--- src/rtl/split_arbiter_pkg.sv ---
// Shared types and encodings for the split-transaction bus arbiter.
package split_arbiter_pkg;

    // Arbiter FSM states.
    typedef enum logic [1:0] {
        ST_IDLE    = 2'b00,
        ST_GRANT   = 2'b01,
        ST_BUSY    = 2'b10,
        ST_RELEASE = 2'b11
    } arb_state_t;

    // BUS_GRANT mux-select encodings.
    localparam logic [1:0] BUS_GRANT_NONE = 2'b00;
    localparam logic [1:0] BUS_GRANT_M1   = 2'b01;
    localparam logic [1:0] BUS_GRANT_M2   = 2'b10;

    // Slave-select encodings.
    localparam logic [1:0] SLV_S1      = 2'b00;
    localparam logic [1:0] SLV_S2      = 2'b01;
    localparam logic [1:0] SLV_S3      = 2'b10;
    localparam logic [1:0] SLV_INVALID = 2'b11;

    // One-hot slave vector matching the S_SPLIT_EN / S_SPLIT_READY bit order.
    function automatic logic [2:0] slave_onehot(input logic [1:0] sel);
        logic [2:0] oh;
        oh = 3'b000;
        case (sel)
            SLV_S1:  oh = 3'b001;
            SLV_S2:  oh = 3'b010;
            SLV_S3:  oh = 3'b100;
            default: oh = 3'b000;
        endcase
        return oh;
    endfunction

endpackage

--- src/rtl/split_arbiter_split_tracker.sv ---
// Tracks the single outstanding split (owner, slave, ready flag) and
// derives which master requests are currently eligible for a normal grant.
module split_tracker
    import split_arbiter_pkg::*;
(
    input  logic       clk,
    input  logic       rst_n,
    input  logic [1:0] rqst,            // bit0 = M1, bit1 = M2
    input  logic [1:0] m1_sel,
    input  logic [1:0] m2_sel,
    input  logic       split_record,    // BUSY saw a split from the selected slave
    input  logic       split_owner,     // 0 = M1 owns the split, 1 = M2
    input  logic [1:0] split_slave,
    input  logic       resume_grant,    // FSM is issuing the resume grant now
    input  logic [2:0] s_split_ready,
    output logic [1:0] eligible,        // bit0 = M1, bit1 = M2
    output logic       split_pending,
    output logic       resume_valid,
    output logic       resume_owner,    // 0 = M1, 1 = M2
    output logic [1:0] resume_slave,
    output logic       m1_parked,
    output logic       m2_parked
);

    logic [1:0] parked_reg;
    logic [1:0] slave_reg;
    logic       ready_reg;
    logic [1:0] sel_arr [2];

    assign sel_arr[0]    = m1_sel;
    assign sel_arr[1]    = m2_sel;
    assign split_pending = |parked_reg;
    assign resume_valid  = split_pending && ready_reg;
    assign resume_owner  = parked_reg[1];
    assign resume_slave  = slave_reg;
    assign m1_parked     = parked_reg[0];
    assign m2_parked     = parked_reg[1];

    // A request is eligible when it targets a real slave, its master is not
    // parked, and it does not target the slave that currently owns a split.
    // The owner returns through the resume path, not through this mask.
    generate
        for (genvar gi = 0; gi < 2; gi++) begin : g_elig
            assign eligible[gi] = rqst[gi]
                               && (sel_arr[gi] != SLV_INVALID)
                               && !parked_reg[gi]
                               && !(split_pending && (sel_arr[gi] == slave_reg));
        end
    endgenerate

    // Split record: set on a new split, cleared by the resume grant; the ready
    // flag only listens to the slave that owns the split.
    always_ff @(posedge clk or negedge rst_n) begin
        if (!rst_n) begin
            parked_reg <= 2'b00;
            slave_reg  <= SLV_S1;
            ready_reg  <= 1'b0;
        end else if (resume_grant) begin
            parked_reg <= 2'b00;
            ready_reg  <= 1'b0;
        end else if (split_record && !split_pending) begin
            parked_reg <= split_owner ? 2'b10 : 2'b01;
            slave_reg  <= split_slave;
            ready_reg  <= 1'b0;
        end else if (split_pending && |(s_split_ready & slave_onehot(slave_reg))) begin
            ready_reg  <= 1'b1;
        end
    end

endmodule

--- src/rtl/split_arbiter.sv ---
// Two-master, three-slave bus arbiter with round-robin fairness, a single
// outstanding split transaction, and a BUSY watchdog timeout.
module split_arbiter
    import split_arbiter_pkg::*;
#(
    parameter int unsigned TIMEOUT_CYCLES = 255
) (
    input  logic       MASTER_CLK,
    input  logic       MASTER_RST,
    input  logic       M1_RQST,
    input  logic       M2_RQST,
    input  logic [1:0] M1_SLAVE_SEL,
    input  logic [1:0] M2_SLAVE_SEL,
    input  logic       TX_DONE,
    input  logic [2:0] S_SPLIT_EN,
    input  logic [2:0] S_SPLIT_READY,
    output logic       M1_GRANT,
    output logic       M2_GRANT,
    output logic [1:0] BUS_GRANT,
    output logic [1:0] SLAVE_SELECT,
    output logic       ARB_BUSY,
    output logic       BUS_BUSY,
    output logic       M1_SPLIT,
    output logic       M2_SPLIT,
    output logic       TIMEOUT
);

    localparam logic [9:0] COUNT_LAST = 10'(TIMEOUT_CYCLES - 1);

    arb_state_t state_reg, state_next;
    logic [9:0] count_reg, count_next;
    logic       rr_m2_reg, rr_m2_next;      // 1: M2 wins the next tie
    logic       m1_grant_reg, m1_grant_next;
    logic       m2_grant_reg, m2_grant_next;
    logic [1:0] bus_grant_reg, bus_grant_next;
    logic [1:0] slave_select_reg, slave_select_next;
    logic       arb_busy_reg, arb_busy_next;
    logic       bus_busy_reg, bus_busy_next;
    logic       timeout_reg, timeout_next;

    logic       split_record;
    logic       split_owner;
    logic       resume_grant;
    logic [1:0] eligible;
    logic       split_pending;
    logic       resume_valid;
    logic       resume_owner;
    logic [1:0] resume_slave;
    logic       pick_m2;

    split_tracker u_split_tracker (
        .clk           (MASTER_CLK),
        .rst_n         (MASTER_RST),
        .rqst          ({M2_RQST, M1_RQST}),
        .m1_sel        (M1_SLAVE_SEL),
        .m2_sel        (M2_SLAVE_SEL),
        .split_record  (split_record),
        .split_owner   (split_owner),
        .split_slave   (slave_select_reg),
        .resume_grant  (resume_grant),
        .s_split_ready (S_SPLIT_READY),
        .eligible      (eligible),
        .split_pending (split_pending),
        .resume_valid  (resume_valid),
        .resume_owner  (resume_owner),
        .resume_slave  (resume_slave),
        .m1_parked     (M1_SPLIT),
        .m2_parked     (M2_SPLIT)
    );

    assign M1_GRANT     = m1_grant_reg;
    assign M2_GRANT     = m2_grant_reg;
    assign BUS_GRANT    = bus_grant_reg;
    assign SLAVE_SELECT = slave_select_reg;
    assign ARB_BUSY     = arb_busy_reg;
    assign BUS_BUSY     = bus_busy_reg;
    assign TIMEOUT      = timeout_reg;

    // State, counter, round-robin pointer and all registered outputs.
    always_ff @(posedge MASTER_CLK or negedge MASTER_RST) begin
        if (!MASTER_RST) begin
            state_reg        <= ST_IDLE;
            count_reg        <= '0;
            rr_m2_reg        <= 1'b0;
            m1_grant_reg     <= 1'b0;
            m2_grant_reg     <= 1'b0;
            bus_grant_reg    <= BUS_GRANT_NONE;
            slave_select_reg <= SLV_S1;
            arb_busy_reg     <= 1'b0;
            bus_busy_reg     <= 1'b0;
            timeout_reg      <= 1'b0;
        end else begin
            state_reg        <= state_next;
            count_reg        <= count_next;
            rr_m2_reg        <= rr_m2_next;
            m1_grant_reg     <= m1_grant_next;
            m2_grant_reg     <= m2_grant_next;
            bus_grant_reg    <= bus_grant_next;
            slave_select_reg <= slave_select_next;
            arb_busy_reg     <= arb_busy_next;
            bus_busy_reg     <= bus_busy_next;
            timeout_reg      <= timeout_next;
        end
    end

    // Next-state and next-output logic; a resumed split beats round-robin,
    // and in BUSY the priority is TX_DONE, then split, then timeout.
    always_comb begin
        state_next        = state_reg;
        count_next        = count_reg;
        rr_m2_next        = rr_m2_reg;
        m1_grant_next     = m1_grant_reg;
        m2_grant_next     = m2_grant_reg;
        bus_grant_next    = bus_grant_reg;
        slave_select_next = slave_select_reg;
        timeout_next      = 1'b0;
        split_record      = 1'b0;
        split_owner       = m2_grant_reg;
        resume_grant      = 1'b0;
        pick_m2           = eligible[1] && (!eligible[0] || rr_m2_reg);

        case (state_reg)
            ST_IDLE: begin
                if (resume_valid) begin
                    resume_grant      = 1'b1;
                    state_next        = ST_GRANT;
                    count_next        = '0;
                    m1_grant_next     = !resume_owner;
                    m2_grant_next     = resume_owner;
                    bus_grant_next    = resume_owner ? BUS_GRANT_M2 : BUS_GRANT_M1;
                    slave_select_next = resume_slave;
                    rr_m2_next        = !resume_owner;
                end else if (|eligible) begin
                    state_next        = ST_GRANT;
                    count_next        = '0;
                    m1_grant_next     = !pick_m2;
                    m2_grant_next     = pick_m2;
                    bus_grant_next    = pick_m2 ? BUS_GRANT_M2 : BUS_GRANT_M1;
                    slave_select_next = pick_m2 ? M2_SLAVE_SEL : M1_SLAVE_SEL;
                    rr_m2_next        = !pick_m2;
                end
            end
            ST_GRANT: begin
                state_next = ST_BUSY;
            end
            ST_BUSY: begin
                if (TX_DONE) begin
                    state_next = ST_RELEASE;
                end else if (|(S_SPLIT_EN & slave_onehot(slave_select_reg)) && !split_pending) begin
                    split_record = 1'b1;
                    state_next   = ST_RELEASE;
                end else if (count_reg == COUNT_LAST) begin
                    timeout_next = 1'b1;
                    state_next   = ST_RELEASE;
                end else begin
                    count_next = count_reg + 10'd1;
                end
                if (state_next == ST_RELEASE) begin
                    m1_grant_next  = 1'b0;
                    m2_grant_next  = 1'b0;
                    bus_grant_next = BUS_GRANT_NONE;
                end
            end
            ST_RELEASE: begin
                state_next = ST_IDLE;
            end
            default: begin
                state_next = ST_IDLE;
            end
        endcase

        arb_busy_next = (state_next != ST_IDLE);
        bus_busy_next = (state_next == ST_GRANT) || (state_next == ST_BUSY);
    end

endmodule
--- config.mk ---
export PLATFORM = ihp-sg13g2
export DESIGN_NAME = split_arbiter
export DESIGN_NICKNAME = d
export VERILOG_FILES = /design/src/rtl/split_arbiter_pkg.sv /design/src/rtl/split_arbiter_split_tracker.sv /design/src/rtl/split_arbiter.sv
export SDC_FILE = /design/constraint.sdc
export NUM_CORES = 1
export LEC_CHECK = 0
export BUFFER_PORTS_ARGS = -buffer_cell sg13g2_buf_4
export CORE_ASPECT_RATIO = 0.9
export CORE_MARGIN = 20
export CORE_UTILIZATION = 31
export CTS_CLUSTER_DIAMETER = 200
export DETAILED_ROUTE_END_ITERATION = 10
export GPL_ROUTABILITY_DRIVEN = 0
export PLACE_DENSITY = 0.57
export SYNTH_ARGS = -nofsm -noshare
export SYNTH_HDL_FRONTEND = slang
export SYNTH_SLANG_ARGS = --single-unit
--- constraint.sdc ---
create_clock -name MASTER_CLK -period 1.33 [get_ports MASTER_CLK]
set_input_delay 0.133 -clock MASTER_CLK [delete_from_list [all_inputs] [get_ports MASTER_CLK]]
set_output_delay 0.133 -clock MASTER_CLK [all_outputs]
set_load 0.005 [all_outputs]
==> run metrics, run 1 <==
max cap viols=0; Synthesized Nets=197; CTS H-tree lvls=2; Tot GR Track Use=0.0421; Synth top area share=0.443; Worst Slack Setup Final=96.9 ps; Worst EP required=1410 ps; Multi-input gate area=0.00138 mm^2; r2r setup slk=100 ps; initial antenna violation count=0; Post-Syn Area per Cell=15.2 um^2; WL/cell=22.9 um; Peak VDD IR=9.01 mV; Logic pwr share=0.434; hold-critical path depth=2; Startpoint Class=flop; Layout Skew=9.07 ps; nets=250; Hold Crit Class=in2reg; RR Endpoint=count_reg[6]$_DFFE_PN0P_; max-fanout violation count=0; max reg flops=10; most frequent cell after synthesis=dfrbpq_1; synth cell count leaders=dfrbpq_1, a21oi_1, o21ai_1; Clk pwr share=0.098; number of hold buffers added after CTS=0; fmax=811 MHz; Setup Viol. Count Final=0; Remaining DRCs=0; vias per cell=6.16; CP Class=reg2reg; maximum buffer depth of the clock tree=2; Pwr Total=3.27 mW; fillers=574; Post-Syn Area=0.00277 mm^2; power density of the placed cells=969 mW/mm^2; Num CTS Buffers=5; tap cells=0; die height=130 um; largest net degree at the start of global routing=9; row count=23; Worst-path clk slew=50 ps; critical path buffer and inverter count=2; Synth area leaders=dfrbpq_1, a21oi_1, o21ai_1; port bufs=25; Syn Inst Count=182; setup TNS=0 ps; die area=0.0181 mm^2; worst skew pair latency=200 ps; Routed Antenna Nets=0; Top FF cell, synth=dfrbpq_1; reg2reg path depth=8; number of top-level pins=26; Congestion Overflow GR=0; Max Slew Vio Count=0; post-route core utilization=0.391; Worst slew margin=0.856; area leader, netlist=dfrbpq_1; net switching power=1.04 mW; FF/Latch Area=0.00123 mm^2; CP max stage cell=dfrbpq_1; Yosys Warn Count=1; R2R Path Start=u_split_tracker.parked_reg[1]$_DFFE_PN0P_; endpoint type of the worst setup path=flop; Slew @ Worst Pin=362 ps; drt initial violations=50; Sw Share=0.319; Syn-to-layout area delta=22.1%; clock sink count=25; WHS=87.7 ps; crit-path cells=or2_2 -> a21o_1 -> a221oi_1 -> buf_2 -> nor3_2 -> o21ai_1 -> buf_8 -> a21oi_1; share of layout cells above drive strength 1=0.203; n_diodes=0; Seq cells post-synth=25; final worst-path cycle share=0.927; Critical Path AT=1310 ps; unique cell type count in the Yosys netlist=33; status=finished clean; Leak=340 nW; TritonCTS clock tree=done; Pre-antenna DRT Iters=4; CP Max Fanout=8; post-detail-place hpwl=4290 um; cell family with most CP delay=compound AO/OA/AOI/OAI gates; pre-CTS setup slack=47.3 ps; Hold Path Origin=TX_DONE; Initial Utilization=0.320; minimum clock period=1230 ps; Die Width=140 um; sequential power share=0.468; first-pass GRT wire length=8890 um; CTS root buffer=buf_4; CORE AREA=0.00864 mm^2; Detailed Route WL=5400 um; sequential share of the synthesized area=0.443; final hold vios=0; Hold Path Sink=TIMEOUT$_DFF_PN0_; CP peak stage delay=180 ps; via count=1,453; vias in the first global route=1,543; P_int=2.23 mW
[layout make-up]
| class | count | share of cell area |
|---|---|---|
| inverters | 14 | 0.0226 |
| clock buffers | 5 | 0.0215 |
| clock inverters | 3 | 0.00483 |
| flip-flops and latches | 25 | 0.363 |
| repair buffers | 54 | 0.178 |
| multi-input cells | 135 | 0.410 |
[worst max-delay path by stage]
stage / slack [ps] / cells after the start / startpoint / to
2_1_floorplan: 6 / 6 / u_split_tracker.parked_reg[1]$_DFFE_PN0P_ / rr_m2_reg$_DFFE_PN0P_
3_3_place_gp: 60 / 8 / SLAVE_SELECT[1]$_DFFE_PN0P_ / M2_GRANT$_DFFE_PN0P_
3_5_place_dp: 50 / 7 / u_split_tracker.parked_reg[1]$_DFFE_PN0P_ / count_reg[6]$_DFFE_PN0P_
4_1_cts: 30 / 7 / u_split_tracker.parked_reg[1]$_DFFE_PN0P_ / SLAVE_SELECT[1]$_DFFE_PN0P_
5_1_grt: -7 / 8 / u_split_tracker.parked_reg[1]$_DFFE_PN0P_ / count_reg[2]$_DFFE_PN0P_
6_report: 100 / 8 / u_split_tracker.parked_reg[1]$_DFFE_PN0P_ / count_reg[6]$_DFFE_PN0P_
[power by group through the flow]
stage               Combinational [mW]  Clock [mW]  Sequential [mW]
floorplan                        0.880           0             1.54
CTS                               1.39       0.332             1.53
global route                      1.60       0.358             1.56
detailed placement                1.38           0             1.55
finish                            1.42       0.319             1.53
global placement                  1.39           0             1.54
[cells in the final DEF (no fill, tap or decap), types with 2 or more instances in the layout]
master	Yosys	routed
a21o_1	3	3
a21oi_1	18	16
a21oi_2	0	2
a221oi_1	6	6
a22oi_1	5	5
and2_1	9	9
buf_1	3	21
buf_2	1	7
buf_4	2	30
dfrbpq_1	25	24
inv_1	14	17
mux2_1	7	7
nand2_1	14	14
nand2b_1	5	5
nand3_1	7	7
nand3b_1	2	2
nand4_1	5	5
nor2_1	11	11
nor2b_1	6	5
nor2b_2	1	2
nor3_1	3	3
o21ai_1	17	17
or2_1	5	5
[cells by family (layout without fill, tap and decap cells)]
logic type      count (synthesis)  in the layout  synth area share
simple gates                   78             78             0.260
flops                          25             25             0.443
buf+inv                        22             76            0.0662
compound gates                 49             49             0.180
mux                             7              7            0.0459
xor+xnor                        1              1           0.00525
[timing repair]
item | 4_1_cts | 5_1_grt
setup buffers | 0 | 2
endpoints found under the setup margin | 0 | 16
gates resized for setup | 0 | 8
[per-stage QoR]
stage          std cells  cell area, um^2
2_1_floorplan        182             2770
3_3_place_gp         226             3240
3_5_place_dp         226             3240
4_1_cts              234             3330
5_1_grt              236             3380
6_report             236             3380
[per-layer routing]
metal	wire [um]	global-route usage
Metal5	0	0
Metal2	2840	0.103
Metal3	2520	0.0693
Metal4	38	0
(Power assumes the default switching activity.)
==> run 2: changes to the inputs <==
- PLACE_DENSITY: 0.57 -> 0.55
- clock period: 1.33 -> 1.5 ns (I/O delays scaled with it)
==> run metrics, run 2 (synthesized netlist as in run 1, its figures left out) <==
status=finished clean; maximum buffer depth of the clock tree=2 (unchanged); setup TNS=0 ps (unchanged); TritonCTS clock tree=done; Die Width=140 um (unchanged); n_diodes=0 (unchanged); largest net degree at the start of global routing=9 (unchanged); DP Area=0.00313 mm^2 (-3.5%); Routed Antenna Nets=0 (unchanged); Worst-path clk slew=50 ps (about the same); tap cells=0 (unchanged); critical path buffer and inverter count=1 (-1); Startpoint Class=flop; number of hold buffers added after CTS=0 (unchanged); crit path capture=count_reg[5]$_DFFE_PN0P_; CORE AREA=0.00864 mm^2 (unchanged); Syn-to-layout area delta=16.5%; Logic pwr share=0.396 (-0.038); nets=234 (-6.4%); Global Route Metal2 Usage=0.0926 (-0.0104); Worst EP required=1570 ps (+160 ps); vias per cell=6.28 (+2.0%); sequential power share=0.504 (+0.036); Critical Path AT=1450 ps (+140 ps); number of top-level pins=26 (unchanged); reg2reg path depth=7 (-1); final worst-path cycle share=0.925 (-0.00235); power density of the placed cells=858 mW/mm^2 (-11%); Detailed Route WL=5240 um (-2.9%); WL/cell=23.8 um (+4.2%); most common cell after layout, fill and taps aside=buf_4; Initial Utilization=0.320 (unchanged); die area=0.0181 mm^2 (unchanged); GRT busiest layer=Metal2; max-fanout violation count=0 (unchanged); Max Slew Vio Count=0 (unchanged); net switching power=0.889 mW (-15%); Slew @ Worst Pin=349 ps (-13.5 ps); Leak=352 nW (+3.7%); via count=1,382 (-4.9%); post-route cell area=0.00322 mm^2 (-4.6%); Metal3 usage=0.0703 (+0.000971); WP depth=7 (-1); Tot GR Track Use=0.0402 (-0.00199); first-pass GRT wire length=8370 um (-5.9%); final hold vios=0 (unchanged); crit-path cells=or2_2 -> a21o_1 -> a221oi_1 -> nor3_2 -> o21ai_1 -> buf_1 -> a22oi_1; row count=23 (unchanged); vias in the first global route=1,427 (-7.5%); RR Endpoint=count_reg[5]$_DFFE_PN0P_; cts repair resizes=0 (unchanged); cell family with most CP delay=compound AO/OA/AOI/OAI gates; CTS root buffer=buf_4; Clk pwr share=0.100 (+0.002); Metal3 wire len=2500 um (-0.76%); minimum clock period=1390 ps (+154 ps); P_int=1.88 mW (-16%); DR WL Metal4=39 um (+2.6%); Remaining DRCs=0 (unchanged); Hold Crit Class=in2reg; Post-CTS Setup Inserts=0 (unchanged); post-detail-place hpwl=4210 um (-1.8%); worst skew pair latency=190 ps (about the same); R2R Path Start=u_split_tracker.parked_reg[1]$_DFFE_PN0P_; clock sink count=25 (unchanged); commonest non-fill, non-tap cells in the layout=buf_4, dfrbpq_1, inv_1, o21ai_1, a21oi_1; unrepaired setup endpoints after global routing=no; DRT Metal2 WL=2710 um (-4.8%); Sw Share=0.321 (+0.00254); max cap viols=0 (unchanged); r2r setup slk=110 ps (+20 ps); port bufs=25 (unchanged); die height=130 um (unchanged); initial antenna violation count=0 (unchanged); Setup Viol. Count Final=0 (unchanged); Metal4 GRT Util=0 (unchanged); Peak VDD IR=5.39 mV (-40%); CP max stage cell=a221oi_1; share of layout cells above drive strength 1=0.177 (-0.0261); Critical Path Source=u_split_tracker.parked_reg[1]$_DFFE_PN0P_; CP Max Fanout=5 (-3); max reg flops=10 (unchanged); fmax=721 MHz (-11%); Worst slew margin=0.861 (+0.00537); Num CTS Buffers=5 (unchanged); endpoint type of the worst setup path=flop; drt initial violations=46 (-8.0%); CTS H-tree lvls=2 (unchanged); Pre-antenna DRT Iters=4 (unchanged); CP Class=reg2reg; Layout Skew=3.18 ps (-5.89 ps); CP peak stage delay=320 ps (+140 ps); Congestion Overflow GR=0 (unchanged)
==> run 2: worst min-delay path by stage <==
stage,depth (start not counted),endpoint,start
final,2,TIMEOUT$_DFF_PN0_,TX_DONE
after global routing,2,TIMEOUT$_DFF_PN0_,TX_DONE
after CTS,2,TIMEOUT$_DFF_PN0_,TX_DONE
after detailed placement,2,count_reg[6]$_DFFE_PN0P_,count_reg[6]$_DFFE_PN0P_
after global placement,2,count_reg[5]$_DFFE_PN0P_,count_reg[5]$_DFFE_PN0P_
after floorplan,1,TIMEOUT$_DFF_PN0_,TX_DONE
==> run 2: cell type report <==
type                    instances  area, um^2
clock inverters                 3        16.3
clock buffers                   5        72.6
fillers                       568        5410
repair buffers                 38         466
inverters                      14        76.2
multi-input cells             135        1370
flip-flops and latches         25        1220
==> run 2: stage by stage <==
step	utilization	setup WS, ps	total power, mW	cells	hold slack (ps)
after global placement	0.362	120	2.50	212	300
final	0.373	113	2.77	220	108
after global routing	0.373	6.98	2.96	220	93.4
after floorplan	-	176	2.15	182	211
after detailed placement	0.362	83.0	2.50	212	304
after CTS	0.372	54.5	2.78	220	99.8
==> run 2: per-layer routing <==
metal,part of all wire,up-vias
Metal4,0.0074,0
Metal2,0.52,630
Metal3,0.48,16
Metal1,-,736
Metal5,0,-
==> run 2: power groups by stage <==
| stage | combinational (mW) | sequential [mW] | clock, mW |
|---|---|---|---|
| after floorplan | 0.780 | 1.37 | 0 |
| after global placement | 1.09 | 1.41 | 0 |
| after detailed placement | 1.09 | 1.41 | 0 |
| after CTS | 1.10 | 1.40 | 0.285 |
| after global routing | 1.23 | 1.42 | 0.309 |
| final | 1.10 | 1.39 | 0.277 |
